### src/rtl/v810_sysreg_exc.sv
`default_nettype none
// ============================================================================
//  Module      : v810_sysreg_exc
//  Description : V810 system-register bank (EIPC/EIPSW/FEPC/FEPSW/ECR/PSW/
//                ADTRE, read-only PIR/TKCW, external CHCW) with a small FSM
//                sequencing normal, duplexed and fatal exception entry and
//                RETI restore.
//  Revision    : 1.0  initial release
// ============================================================================
// PSW layout: [3:0] Z/S/OV/CY, [9:4] FPR/FUD/FOV/FZD/FIV/FRO, [12] ID,
//             [13] AE, [14] EP, [15] NP, [19:16] I, all other bits read 0.
module v810_sysreg_exc #(
   parameter logic [31:0] PIR_VAL    = 32'h0000_5346,
   parameter logic [31:0] TKCW_VAL   = 32'h0000_00E0,
   parameter logic [31:0] PSW_RST    = 32'h0000_8000,
   parameter logic [31:0] ECR_RST    = 32'h0000_FFF0,
   parameter int          HAS_ADTRE  = 1,
   parameter int          INT_LEVELS = 16,
   localparam int         LVL_W      = (INT_LEVELS > 1) ? $clog2(INT_LEVELS) : 1
) (
   input  logic              CLK,
   input  logic              RESn,
   input  logic              CE,
   input  logic [4:0]        RA,
   output logic [31:0]       RD,
   input  logic [4:0]        WA,
   input  logic [31:0]       WD,
   input  logic              WE,
   output logic [31:0]       PSW,
   input  logic              EXC_REQ,
   input  logic [15:0]       EXC_CODE,
   input  logic [31:0]       EXC_PC,
   input  logic              EXC_IS_INT,
   input  logic [LVL_W-1:0]  EXC_LEVEL,
   output logic              EXC_ACK,
   output logic [1:0]        EXC_KIND,
   input  logic              RETI_REQ,
   output logic              RETI_ACK,
   output logic [31:0]       RETI_PC,
   output logic              HALTED,
   input  logic [31:0]       CHCW,
   output logic [31:0]       CHCW_WD,
   output logic              CHCW_WE
);

   // System-register selectors
   localparam logic [4:0] c_SRSEL_EIPC  = 5'd0;
   localparam logic [4:0] c_SRSEL_EIPSW = 5'd1;
   localparam logic [4:0] c_SRSEL_FEPC  = 5'd2;
   localparam logic [4:0] c_SRSEL_FEPSW = 5'd3;
   localparam logic [4:0] c_SRSEL_ECR   = 5'd4;
   localparam logic [4:0] c_SRSEL_PSW   = 5'd5;
   localparam logic [4:0] c_SRSEL_PIR   = 5'd6;
   localparam logic [4:0] c_SRSEL_TKCW  = 5'd7;
   localparam logic [4:0] c_SRSEL_CHCW  = 5'd24;
   localparam logic [4:0] c_SRSEL_ADTRE = 5'd25;

   // Implemented-bit masks
   localparam logic [31:0] c_PSW_MASK = 32'h000F_F3FF;
   localparam logic [31:0] c_PC_MASK  = 32'hFFFF_FFFE;

   // PSW bit positions
   localparam int c_ID = 12;
   localparam int c_AE = 13;
   localparam int c_EP = 14;
   localparam int c_NP = 15;

   // Entry kinds
   localparam logic [1:0] c_KIND_NORMAL = 2'd0;
   localparam logic [1:0] c_KIND_DUP    = 2'd1;
   localparam logic [1:0] c_KIND_FATAL  = 2'd2;

   // Highest reachable interrupt mask level (PSW.I is 4 bits wide)
   localparam logic [4:0] c_I_MAX = (INT_LEVELS > 16) ? 5'd15 : 5'(INT_LEVELS - 1);

   // FSM states
   localparam logic [2:0] c_ST_IDLE    = 3'd0;
   localparam logic [2:0] c_ST_SAVE    = 3'd1;
   localparam logic [2:0] c_ST_COMMIT  = 3'd2;
   localparam logic [2:0] c_ST_RESTORE = 3'd3;
   localparam logic [2:0] c_ST_HALT    = 3'd4;

   logic [2:0]        r_state;
   logic [31:0]       r_eipc;
   logic [31:0]       r_eipsw;
   logic [31:0]       r_fepc;
   logic [31:0]       r_fepsw;
   logic [31:0]       r_ecr;
   logic [31:0]       r_psw;
   logic [1:0]        r_kind;
   logic              r_is_int;
   logic [LVL_W-1:0]  r_level;
   logic              r_halt_acked;
   logic [31:0]       r_reti_pc;
   logic              r_reti_fe;
   logic [31:0]       w_adtre;

   logic              w_halt;
   logic              w_ldsr;
   logic [1:0]        w_save_kind;
   logic              w_save_norm;
   logic              w_save_dup;
   logic [4:0]        w_lvl_inc;
   logic [3:0]        w_new_i;
   logic [31:0]       w_psw_commit;

   assign w_halt      = (r_state == c_ST_HALT);
   // LDSR is live whenever the block is clocked and not halted
   assign w_ldsr      = CE & WE & ~w_halt;
   assign w_save_kind = r_psw[c_NP] ? c_KIND_FATAL :
                        r_psw[c_EP] ? c_KIND_DUP   : c_KIND_NORMAL;
   assign w_save_norm = (r_state == c_ST_SAVE) && (w_save_kind == c_KIND_NORMAL);
   assign w_save_dup  = (r_state == c_ST_SAVE) && (w_save_kind == c_KIND_DUP);

   // New mask level: one above the accepted interrupt, saturating at the top level
   assign w_lvl_inc = 5'(r_level) + 5'd1;
   assign w_new_i   = (w_lvl_inc > c_I_MAX) ? c_I_MAX[3:0] : w_lvl_inc[3:0];

   // PSW value written when an exception entry commits
   always_comb begin
      w_psw_commit = r_psw;
      if (r_kind == c_KIND_DUP) begin
         w_psw_commit[c_NP] = 1'b1;
      end else begin
         w_psw_commit[c_EP] = 1'b1;
      end
      w_psw_commit[c_ID] = 1'b1;
      w_psw_commit[c_AE] = 1'b0;
      if (r_is_int) begin
         w_psw_commit[19:16] = w_new_i;
      end
   end

   // Sequencer: entry/return FSM plus the values latched for later steps
   always_ff @(posedge CLK or negedge RESn) begin
      if (!RESn) begin
         r_state      <= c_ST_IDLE;
         r_kind       <= c_KIND_NORMAL;
         r_is_int     <= 1'b0;
         r_level      <= '0;
         r_halt_acked <= 1'b0;
         r_reti_pc    <= 32'h0;
         r_reti_fe    <= 1'b0;
      end else if (CE) begin
         case (r_state)
            c_ST_IDLE: begin
               if (EXC_REQ) begin
                  r_state <= c_ST_SAVE;
               end else if (RETI_REQ) begin
                  r_state   <= c_ST_RESTORE;
                  r_reti_fe <= r_psw[c_NP];
                  r_reti_pc <= r_psw[c_NP] ? r_fepc : r_eipc;
               end
            end
            c_ST_SAVE: begin
               r_kind   <= w_save_kind;
               r_is_int <= EXC_IS_INT;
               r_level  <= EXC_LEVEL;
               r_state  <= (w_save_kind == c_KIND_FATAL) ? c_ST_HALT : c_ST_COMMIT;
            end
            c_ST_COMMIT:  r_state <= c_ST_IDLE;
            c_ST_RESTORE: r_state <= c_ST_IDLE;
            c_ST_HALT:    r_halt_acked <= 1'b1;
            default:      r_state <= c_ST_IDLE;
         endcase
      end
   end

   // Exception save registers; an FSM save beats a same-cycle LDSR
   always_ff @(posedge CLK or negedge RESn) begin
      if (!RESn) begin
         r_eipc  <= 32'h0;
         r_eipsw <= 32'h0;
         r_fepc  <= 32'h0;
         r_fepsw <= 32'h0;
         r_ecr   <= ECR_RST;
      end else if (CE) begin
         if (w_save_norm) begin
            r_eipc  <= EXC_PC & c_PC_MASK;
            r_eipsw <= r_psw;
         end else begin
            if (w_ldsr && WA == c_SRSEL_EIPC)  r_eipc  <= WD & c_PC_MASK;
            if (w_ldsr && WA == c_SRSEL_EIPSW) r_eipsw <= WD & c_PSW_MASK;
         end
         if (w_save_dup) begin
            r_fepc  <= EXC_PC & c_PC_MASK;
            r_fepsw <= r_psw;
         end else begin
            if (w_ldsr && WA == c_SRSEL_FEPC)  r_fepc  <= WD & c_PC_MASK;
            if (w_ldsr && WA == c_SRSEL_FEPSW) r_fepsw <= WD & c_PSW_MASK;
         end
         if (w_save_norm) begin
            r_ecr[15:0] <= EXC_CODE;
         end else if (w_save_dup) begin
            r_ecr[31:16] <= EXC_CODE;
         end else if (w_ldsr && WA == c_SRSEL_ECR) begin
            r_ecr <= WD;
         end
      end
   end

   // PSW: entry commit and RETI restore take priority over LDSR
   always_ff @(posedge CLK or negedge RESn) begin
      if (!RESn) begin
         r_psw <= PSW_RST & c_PSW_MASK;
      end else if (CE) begin
         if (r_state == c_ST_COMMIT) begin
            r_psw <= w_psw_commit;
         end else if (r_state == c_ST_RESTORE) begin
            r_psw <= r_reti_fe ? r_fepsw : r_eipsw;
         end else if (w_ldsr && WA == c_SRSEL_PSW) begin
            r_psw <= WD & c_PSW_MASK;
         end
      end
   end

   generate
      if (HAS_ADTRE != 0) begin : g_adtre
         logic [31:0] r_adtre;
         // Address-trap register, LDSR-only
         always_ff @(posedge CLK or negedge RESn) begin
            if (!RESn) begin
               r_adtre <= 32'h0;
            end else if (w_ldsr && WA == c_SRSEL_ADTRE) begin
               r_adtre <= WD & c_PC_MASK;
            end
         end
         assign w_adtre = r_adtre;
      end else begin : g_no_adtre
         assign w_adtre = 32'h0;
      end
   endgenerate

   // STSR read mux: register state at cycle start, no bypass of pending writes
   always_comb begin
      RD = 32'h0;
      case (RA)
         c_SRSEL_EIPC:  RD = r_eipc;
         c_SRSEL_EIPSW: RD = r_eipsw;
         c_SRSEL_FEPC:  RD = r_fepc;
         c_SRSEL_FEPSW: RD = r_fepsw;
         c_SRSEL_ECR:   RD = r_ecr;
         c_SRSEL_PSW:   RD = r_psw;
         c_SRSEL_PIR:   RD = PIR_VAL;
         c_SRSEL_TKCW:  RD = TKCW_VAL;
         c_SRSEL_CHCW:  RD = CHCW;
         c_SRSEL_ADTRE: RD = w_adtre;
         default:       RD = 32'h0;
      endcase
   end

   assign PSW      = r_psw;
   assign EXC_ACK  = (r_state == c_ST_COMMIT) | (w_halt & ~r_halt_acked);
   assign EXC_KIND = r_kind;
   assign RETI_ACK = (r_state == c_ST_RESTORE);
   assign RETI_PC  = r_reti_pc;
   assign HALTED   = w_halt;
   assign CHCW_WD  = WD;
   assign CHCW_WE  = w_ldsr & (WA == c_SRSEL_CHCW);

endmodule
`default_nettype wire
### config.mk
export PLATFORM = ihp-sg13g2
export DESIGN_NAME = v810_sysreg_exc
export DESIGN_NICKNAME = d
export VERILOG_FILES = /design/src/rtl/v810_sysreg_exc.sv
export SDC_FILE = /design/constraint.sdc
export NUM_CORES = 1
export LEC_CHECK = 0
export BUFFER_PORTS_ARGS = -buffer_cell sg13g2_buf_2
export CORE_UTILIZATION = 40
export DETAILED_ROUTE_END_ITERATION = 8
export GPL_ROUTABILITY_DRIVEN = 0
export GPL_TIMING_DRIVEN = 0
export SLEW_MARGIN = 20
export SYNTH_ARGS = -nofsm -noshare
export SYNTH_HDL_FRONTEND = slang
export SYNTH_SLANG_ARGS = --single-unit
### constraint.sdc
create_clock -name CLK -period 2.02 [get_ports CLK]
set_input_delay 0.101 -clock CLK [delete_from_list [all_inputs] [get_ports CLK]]
set_output_delay 0.101 -clock CLK [all_outputs]
set_load 0.01 [all_outputs]
==> flow_metrics.env, run 1 <==
export IMPL_grt_setup_unrepaired="false"
export IMPL_synth_nets=1578
export IMPL_cts_path_max_buffers=3
export IMPL_outcome="finished, final reports clean"
export IMPL_crit_fanout=8
export IMPL_ys_top_cells_by_area="dfrbpq_1, mux2_1, a22oi_1"
export IMPL_setup_worst_path_end_class="output pin"
export IMPL_cp_num_cells=12
export IMPL_ant_nets=0
export IMPL_crit_path_start_kind="input pin"
export IMPL_routedLengthmetal2_um=38400
export IMPL_finalMaxSlewViolations=0
export IMPL_layout_common_cells="buf_2, dfrbpq_1, mux2_1"
export IMPL_first_pass_iters=5
export IMPL_grt_pass1_vias=13800
export IMPL_hold_path_depth=2
export IMPL_vdd_drop_max_v=0.0130
export IMPL_fin_crit_sh=0.973
export IMPL_clkTransAtPathRegs_ns=0.03
export IMPL_routed_wl_um=92400
export IMPL_diodes=0
export IMPL_setup_violations=0
export IMPL_synth_cells=1445
export IMPL_avgViaCountPerCell=7.28
export IMPL_synthToLayoutAreaGrowth_pct=22.1
export IMPL_nWellTaps=0
export IMPL_cts_buffers=42
export IMPL_cts_tree="done"
export IMPL_synth_cell_types=30
export IMPL_skew_ns=0.0103
export IMPL_slowest_delay_ns=0.22
export IMPL_worstPathRequired_ns=1.92
export IMPL_yosys_area_top_type="dfrbpq_1"
export IMPL_drtIter0Drc=1532
export IMPL_wl_metal4_um=8580
export IMPL_core_area_um2=63000
export IMPL_ys_ff_latch=264
export IMPL_fillCellCount=3601
export IMPL_ys_seq_area_frac=0.505
export IMPL_drive_gt1_frac=0.215
export IMPL_fanout_violations=0
export IMPL_dpl_cell_count=1852
export IMPL_reg2regPathDepth=10
export IMPL_fin_hold_ws_ns=0.0258
export IMPL_drv_cap=0
export IMPL_cts_htree_levels=3
export IMPL_nNetsFinal=2037
export IMPL_syn_area_um2=25600
export IMPL_crit_buf_inv=8
export IMPL_clk_latency_ns=0.31
export IMPL_slew_headroom=0.820
export IMPL_cp_slowest_cell="nand4_1"
export IMPL_timing_critical_path_cells="buf_2 -> buf_1 -> nand3b_1 -> buf_1 -> nor2_1 -> buf_2 -> buf_4 -> buf_2 -> buf_2 -> a22oi_1 -> nand4_1 -> buf_2"
export IMPL_instances_no_fill=1909
export IMPL_initial_core_util=0.407
export IMPL_setup_ws_ns=0.0547
export IMPL_grt_usage=0.142
export IMPL_criticalPathCategory="input pin to output pin"
export IMPL_hold_viol_final=0
export IMPL_final_util=0.497
export IMPL_die_x_um=288
export IMPL_clock_sinks=264
export IMPL_rr_endpoint="r_ecr[15]"
export IMPL_antenna_found_initial=0
export IMPL_cts_root_buf="buf_8"
export IMPL_synth_top_area_frac=0.505
export IMPL_r2r_start="r_state[0]"
export IMPL_path_delay_family="buffers and inverters"
export IMPL_cpMostUsedCell="buf_2"
export IMPL_rows=66
export IMPL_dp_hpwl_um=74300
export IMPL_portBuffers=259
export IMPL_place_ws_ns=-0.382
export IMPL_grt_start_max_net_pins=9
export IMPL_period_needed_ns=1.97
export IMPL_max_freq_mhz=509
export IMPL_power_per_cell_area_nw_per_um2=568
export IMPL_cp_startpoint="RA[4]"
export IMPL_vias=13900
export IMPL_worstMarginPinSlew_ns=0.452
export IMPL_avgSynthCellArea_um2=17.7
export IMPL_post_drt_wl_per_cell_um=48.4
export IMPL_crit_arrival_ns=1.86
export IMPL_grt_overflow_total=0
export IMPL_rrSetupSlack_ns=0.08
export IMPL_min_path_type="input pin to register"
export IMPL_p_leak_nw=2190
export IMPL_die_h_um=288
export IMPL_grt_pass1_wl_um=127000
export IMPL_dieArea_um2=83000
export IMPL_drc=0
export IMPL_cp_endpoint="RD[26]"
export IMPL_ios=267
export IMPL_yosysWarnings=1
export IMPL_final_common_cell="buf_2"
export IMPL_routed_wl_metal3_um=44900
## power by group
group | internal [mW] | total [mW] | switching [mW]
combinational | 1.41 | 3.16 | 1.76
clock | 3.19 | 4.87 | 1.67
sequential | 9.05 | 9.75 | 0.703
total | 13.6 | 17.8 | 4.13
## routing by layer
layer,vias up,share of wire,track usage
Metal1,6261,-,-
Metal2,6711,0.42,0.314
Metal3,873,0.49,0.247
Metal4,51,0.093,0.0131
Metal5,-,0.0056,0.000287
## synth_stat cells (all sizes together)
| cell | instances |
|---|---|
| dfrbpq | 264 |
| mux2 | 212 |
| buf | 157 |
| a22oi | 140 |
| o21ai | 119 |
| nand2 | 113 |
| a21oi | 101 |
| inv | 70 |
| and2 | 53 |
| nor2 | 50 |
| a21o | 37 |
| nand4 | 32 |
| nand2b | 25 |
| nor2b | 19 |
| nand3 | 13 |
| a221oi | 12 |
| nor3 | 7 |
| nor4 | 6 |
| nand3b | 5 |
| or2 | 5 |
| and4 | 3 |
| and3 | 1 |
| tielo | 1 |
## worst min-delay path by stage
stage          slack [ns]                   to         from
2_1_floorplan        0.20          EXC_KIND[0]         RESn
3_3_place_gp         0.27          RETI_PC[28]  RETI_PC[28]
3_5_place_dp         0.28           RETI_PC[8]   RETI_PC[8]
4_1_cts             0.005  g_adtre.r_adtre[18]       WD[18]
5_1_grt             0.002  g_adtre.r_adtre[10]       WD[10]
6_report             0.03   g_adtre.r_adtre[7]        WD[7]
## state kept, by name, indices dropped and copies added (netlist names)
signal	count
r_is_int	1
r_level	4
g_adtre.r_adtre	31
EXC_KIND	2
r_halt_acked	1
r_reti_fe	1
r_fepc	31
r_eipsw	32
r_fepsw	32
RETI_PC	31
PSW	32
r_state	3
r_ecr	32
r_eipc	31
## per-stage QoR
| stage | cell area, um2 | setup TNS [ns] | power [mW] |
|---|---|---|---|
| final | 31300 | 0 | 17.8 |
| after global routing | 31300 | 0 | 18.3 |
| after CTS | 31200 | 0 | 17.7 |
| after detailed placement | 29000 | -10.31 | 12.9 |
| after global placement | 28000 | -404.75 | 12.7 |
| after floorplan | 25600 | 0 | 11.3 |
## layout make-up
type,instances,area [um2],share of cell area
inverters,70,383,0.0122
flip-flops and latches,264,12900,0.413
clock buffers,49,2030,0.0648
repair buffers,415,3640,0.116
tie cells,1,7.26,0.000232
plain buffers,157,1430,0.0456
multi-input cells,953,10900,0.347
## cells by family after synthesis
| kind of cell | share of synthesized area |
|---|---|
| compound gates | 0.163 |
| flops | 0.505 |
| mux | 0.150 |
| simple gates | 0.111 |
| buf+inv | 0.0705 |
| other cells | 0.000283 |
## what timing repair did
action / in CTS / in global routing
setup endpoints to repair: 68 / 68
hold buffers: 7 / 0
pin swaps: 2 / 3
endpoints found under the hold margin: 6 / 0
setup buffers: 1 / 0
cloned: 0 / 0
gates resized for setup: 21 / 17
Power figures use the tool's default switching activity.
==> run 2: changes to the inputs <==
Settings changed: MAX_ROUTING_LAYER from default to Metal4.
==> run 2 against run 1 <==
Highest routed layer is now Metal4. Sequential power hardly changed. Combinational power hardly changed. Power is 0.24% higher. Critical endpoint is now r_ecr[10]. Count of clock-buffer cells in the layout stayed put. Register-to-register slack worse by 0.03 ns. Largest cell class unchanged. Non-clock buffer count stayed put.
==> flow_metrics.env, run 2 (synthesis gave the netlist of run 1 again) <==
export IMPL_outcome="finished, final reports clean"
export IMPL_nNetsFinal=2037
export IMPL_drtIter0Drc=1364
export IMPL_nWellTaps=0
export IMPL_post_drt_wl_per_cell_um=48.6
export IMPL_crit_path_start_kind="register"
export IMPL_clock_sinks=264
export IMPL_switching_share=0.234
export IMPL_seq_power_share=0.548
export IMPL_grt_overflow_total=0
export IMPL_antenna_found_initial=0
export IMPL_power_per_cell_area_nw_per_um2=570
export IMPL_worstPathRequired_ns=2.21
export IMPL_crit_arrival_ns=2.16
export IMPL_finalMaxSlewViolations=0
export IMPL_setup_ws_ns=0.0479
export IMPL_dieArea_um2=83000
export IMPL_layout_common_cells="buf_2, dfrbpq_1, mux2_1"
export IMPL_skew_ns=0.0176
export IMPL_grt_pass1_vias=13800
export IMPL_initial_core_util=0.407
export IMPL_avgViaCountPerCell=7.30
export IMPL_cts_tree="done"
export IMPL_total_power_mw=17.8
export IMPL_crit_fanout=8
export IMPL_place_ws_ns=-0.382
export IMPL_drive_gt1_frac=0.215
export IMPL_clkTransAtPathRegs_ns=0.03
export IMPL_rows=66
export IMPL_final_common_cell="buf_2"
export IMPL_grt_start_max_net_pins=9
export IMPL_routed_wl_um=92700
export IMPL_max_freq_mhz=507
export IMPL_first_pass_iters=5
export IMPL_core_area_um2=63000
export IMPL_vias=13900
export IMPL_diodes=0
export IMPL_die_x_um=288
export IMPL_portBuffers=259
export IMPL_drc=0
export IMPL_intPower_mw=13.6
export IMPL_min_path_type="input pin to register"
export IMPL_setup_worst_path_end_class="register"
export IMPL_cts_root_buf="buf_8"
export IMPL_hold_viol_final=0
export IMPL_cts_buffers=42
export IMPL_switchingPower_mw=4.17
export IMPL_worstMarginPinSlew_ns=0.459
export IMPL_synthToLayoutAreaGrowth_pct=22.2
export IMPL_die_h_um=288
export IMPL_drv_cap=0
export IMPL_clock_power_share=0.274
export IMPL_grt_pass1_wl_um=127000
export IMPL_grt_usage=0.196
export IMPL_cts_path_max_buffers=3
export IMPL_p_leak_nw=2190
export IMPL_fin_crit_sh=0.976
export IMPL_dp_hpwl_um=74300
export IMPL_clk_latency_ns=0.32
export IMPL_final_util=0.497
export IMPL_criticalPathCategory="register to register"
export IMPL_grt_setup_unrepaired="false"
export IMPL_period_needed_ns=1.97
export IMPL_ant_nets=0
export IMPL_setup_violations=0
export IMPL_ios=267
export IMPL_slew_headroom=0.817
export IMPL_vdd_drop_max_v=0.0131
export IMPL_cts_htree_levels=3
export IMPL_combPwrFrac=0.178
export IMPL_fanout_violations=0
==> run 2: area by class of cell <==
type | count | area (um2)
plain buffers | 157 | 1430
clock buffers | 49 | 2030
fillers | 3599 | 31700
inverters | 70 | 383
multi-input cells | 953 | 10900
flip-flops and latches | 264 | 12900
tie cells | 1 | 7.26
repair buffers | 415 | 3640
==> run 2: power groups by stage <==
stage	combinational, mW	clock [mW]	sequential, mW
after floorplan	1.67	0	9.60
after global placement	2.85	0	9.81
after detailed placement	3.08	0	9.78
after CTS	3.12	4.82	9.72
after global routing	3.40	5.01	9.85
final	3.18	4.89	9.76
==> run 2: through the flow <==
| stage | area [um2] | TNS (ns) | instances | hold slack (ns) |
|---|---|---|---|---|
| after floorplan | 25600 | 0 | 1445 | 0.198 |
| after global placement | 28000 | -404.75 | 1704 | 0.271 |
| after detailed placement | 29000 | -10.31 | 1852 | 0.275 |
| after CTS | 31200 | 0 | 1909 | 0.00491 |
| after global routing | 31300 | 0 | 1909 | 0.00246 |
| final | 31300 | 0 | 1909 | 0.0238 |
==> run 2: repair_timing <==
item,4_1_cts,5_1_grt
setup buffers,1,0
hold buffers,7,0
pin swaps,2,3
endpoints found under the hold margin,6,0
resized for setup,21,18
endpoints found under the setup margin,68,68
==> run 2: worst paths after layout <==
check | from | end | slack [ns] | cells after the start
worst max register to register | PSW[15] | r_ecr[10] | 0.05 | 11
worst min-delay path | WD[21] | g_adtre.r_adtre[21] | 0.02 | 2
min in group asynchronous | RESn | r_fepsw[0] | 0.42 | 3
worst min register to register | RETI_PC[27] | RETI_PC[27] | 0.28 | 2
max in group asynchronous | RESn | PSW[8] | 0.90 | 5
worst max-delay path | PSW[15] | r_ecr[10] | 0.05 | 11
==> run 2: worst max-delay path, stage by stage (launching register included) <==
cell      delay, ns
dfrbpq_1       0.17
buf_2          0.09
buf_2          0.13
buf_2          0.21
nand4_1        0.14
buf_2          0.13
buf_1          0.18
nand2_1        0.06
buf_2          0.18
buf_4          0.16
buf_2          0.19
mux2_1         0.20
==> run 2: layer usage <==
| layer | part of all wire | wire (um) | global-route usage | vias to the layer above |
|---|---|---|---|---|
| Metal1 | - | - | - | 6256 |
| Metal2 | 0.42 | 38900 | 0.313 | 6736 |
| Metal3 | 0.49 | 45400 | 0.247 | 946 |
| Metal4 | 0.091 | 8460 | 0.0157 | 0 |
| Metal5 | 0 | 0 | - | - |
==> run 3: changes to the inputs <==
Settings changed: ABC_AREA from default to 1.
==> run 3 against run 2 <==
Via count is 8.4% higher. Final area is 1.7% higher. Count of clock-buffer cells in the layout stayed put. Largest cell class unchanged. Highest routed layer unchanged.
==> flow_metrics.env, run 3 <==
export IMPL_outcome="finished, final reports clean"
export IMPL_clk_latency_ns=0.32
export IMPL_setup_tns_ns=0
export IMPL_avgViaCountPerCell=6.82
export IMPL_clkTransAtPathRegs_ns=0.03
export IMPL_syn_area_um2=26100
export IMPL_ant_nets=0
export IMPL_synth_nets=1869
export IMPL_vias=15100
export IMPL_grt_start_max_net_pins=9
export IMPL_cts_path_max_buffers=3
export IMPL_r2r_start="r_state[2]"
export IMPL_criticalPathCategory="input pin to output pin"
export IMPL_synth_cells=1736
export IMPL_synth_cell_types=31
export IMPL_drtIter0Drc=1589
export IMPL_skew_ns=0.00805
export IMPL_min_path_type="input pin to register"
export IMPL_holdCritStartpoint="WD[7]"
export IMPL_place_area_um2=29500
export IMPL_synth_common_cells="nand2_1, o21ai_1, dfrbpq_1"
export IMPL_timing_critical_path_cells="buf_2 -> inv_1 -> nor2_1 -> nand2_1 -> inv_1 -> buf_2 -> buf_2 -> buf_2 -> buf_1 -> a22oi_1 -> nand4_1 -> buf_2"
export IMPL_drc=0
export IMPL_ys_top_cells_by_area="dfrbpq_1, o21ai_1, nand2_1"
export IMPL_max_freq_mhz=516
export IMPL_antenna_found_initial=0
export IMPL_grt_overflow_total=0
export IMPL_grt_usage=0.185
export IMPL_final_util=0.493
export IMPL_period_needed_ns=1.94
export IMPL_dpl_cell_count=2152
export IMPL_initial_core_util=0.404
export IMPL_cpMostUsedCell="buf_2"
export IMPL_nWellTaps=0
export IMPL_ys_ff_latch=264
export IMPL_post_drt_wl_per_cell_um=40.0
export IMPL_hold_path_depth=3
export IMPL_switching_share=0.272
export IMPL_drive_gt1_frac=0.191
export IMPL_worstPathRequired_ns=1.92
export IMPL_routed_wl_um=88600
export IMPL_die_h_um=290
export IMPL_synthToLayoutAreaGrowth_pct=22.1
export IMPL_yosysMostFrequentCell="nand2_1"
export IMPL_combPwrFrac=0.229
export IMPL_cts_root_buf="buf_8"
export IMPL_dp_hpwl_um=74300
export IMPL_diodes=0
export IMPL_finalMaxSlewViolations=0
export IMPL_synth_top_area_frac=0.496
export IMPL_dieArea_um2=84200
export IMPL_yosysWarnings=1
export IMPL_seq_power_share=0.535
export IMPL_power_per_cell_area_nw_per_um2=645
export IMPL_drv_cap=0
export IMPL_setup_worst_path_end_class="output pin"
export IMPL_cp_startpoint="RA[0]"
export IMPL_clock_sinks=264
export IMPL_ys_seq_area_frac=0.496
export IMPL_nNetsFinal=2343
export IMPL_ios=267
export IMPL_yosys_area_top_type="dfrbpq_1"
export IMPL_intPower_mw=14.9
export IMPL_grt_pass1_vias=14700
export IMPL_clock_power_share=0.236
export IMPL_grt_pass1_wl_um=123000
export IMPL_slowest_delay_ns=0.28
export IMPL_crit_fanout=8
export IMPL_fanout_violations=0
export IMPL_instances_no_fill=2215
export IMPL_total_power_mw=20.5
export IMPL_first_pass_iters=5
export IMPL_postCtsSetupRepairBufs=0
export IMPL_slew_headroom=0.845
export IMPL_setup_violations=0
export IMPL_p_leak_nw=2250
export IMPL_yosys_most_used_dff="dfrbpq_1"
export IMPL_crit_path_start_kind="input pin"
export IMPL_rrSetupSlack_ns=0.13
export IMPL_cp_slowest_cell="buf_1"
export IMPL_die_x_um=290
export IMPL_switchingPower_mw=5.57
export IMPL_stdcell_area_um2=31800
export IMPL_portBuffers=262
export IMPL_cts_tree="done"
export IMPL_grt_setup_unrepaired="false"
export IMPL_reg2regPathDepth=14
export IMPL_cts_htree_levels=3
export IMPL_fin_crit_sh=0.960
export IMPL_avgSynthCellArea_um2=15.0
export IMPL_final_common_cell="nand2_1"
export IMPL_cts_buffers=42
export IMPL_rows=67
export IMPL_core_area_um2=64600
export IMPL_crit_arrival_ns=1.84
export IMPL_worstMarginPinSlew_ns=0.388
export IMPL_vdd_drop_max_v=0.0113
export IMPL_layout_common_cells="nand2_1, o21ai_1, buf_2"
export IMPL_hold_viol_final=0
run 3: cell count changes after synthesis, moves of 30 or more:
| cell | before | now |
|---|---|---|
| nor2_1 | 49 | 102 |
| and2_1 | 53 | 2 |
| nand2_1 | 113 | 308 |
| mux2_1 | 212 | 44 |
| a22oi_1 | 140 | 107 |
| o21ai_1 | 119 | 301 |
| buf_8 | 4 | 34 |
| inv_1 | 70 | 215 |
run 3: power groups by stage:
stage / logic, mW / clock network (mW) / registers [mW]
floorplan: 2.68 / 0 / 10.6
global placement: 4.25 / 0 / 11.1
detailed placement: 4.59 / 0 / 11.0
CTS: 4.63 / 4.82 / 10.9
global route: 5.14 / 5.01 / 11.1
finish: 4.69 / 4.84 / 11.0
run 3: repair_timing:
item,4_1_cts,5_1_grt
endpoints found under the setup margin,8,35
hold buffers,9,5
endpoints found under the hold margin,9,5
resized for setup,2,6
pin swaps,0,0
run 3: cells by family (layout without fill, tap and decap cells):
kind of cell,Yosys count,after routing,synth area share
AO/OA/AOI/OAI,557,557,0.206
other,1,1,0.000279
multiplexers,44,44,0.0306
flip-flops,264,264,0.496
AND/OR/NAND/NOR,493,493,0.148
buffers and inverters,377,856,0.118
run 3: per-stage QoR:
stage                     hold WS (ns)  setup WS [ns]
after floorplan                  0.198          0.864
after global placement           0.275          -1.62
after detailed placement         0.277        -0.0340
after CTS                     0.000232         0.0195
after global routing           0.00454         0.0163
final                           0.0268         0.0803
run 3: routing by layer:
layer   global-route usage  wire length [um]  up-vias
Metal1                   -                 -     6957
Metal2               0.308             38000     7102
Metal3               0.213             39600     1050
Metal4              0.0263             11100        0
Metal5                   -                 0        -
run 3: layout make-up:
cell class | instances | area [um2]
clock buffers | 49 | 2030
flip-flops and latches | 264 | 12900
repair buffers | 430 | 3740
plain buffers | 156 | 1860
inverters | 221 | 1230
multi-input cells | 1094 | 10000
fillers | 3799 | 32700
tie cells | 1 | 7.26
run 3: critical path: cells and delay by family:
kind	cells	cell delay, ns
buffers and inverters	8	1.11
AND/OR/NAND/NOR	3	0.43
AO/OA/AOI/OAI	1	0.17
run 3: final timing paths:
kind                                      endpoint
worst max-delay path                         RD[0]
worst min-delay path            g_adtre.r_adtre[7]
worst max register to register             PSW[28]
worst min register to register        r_halt_acked
max in group asynchronous                r_eipc[6]
min in group asynchronous              r_fepsw[25]
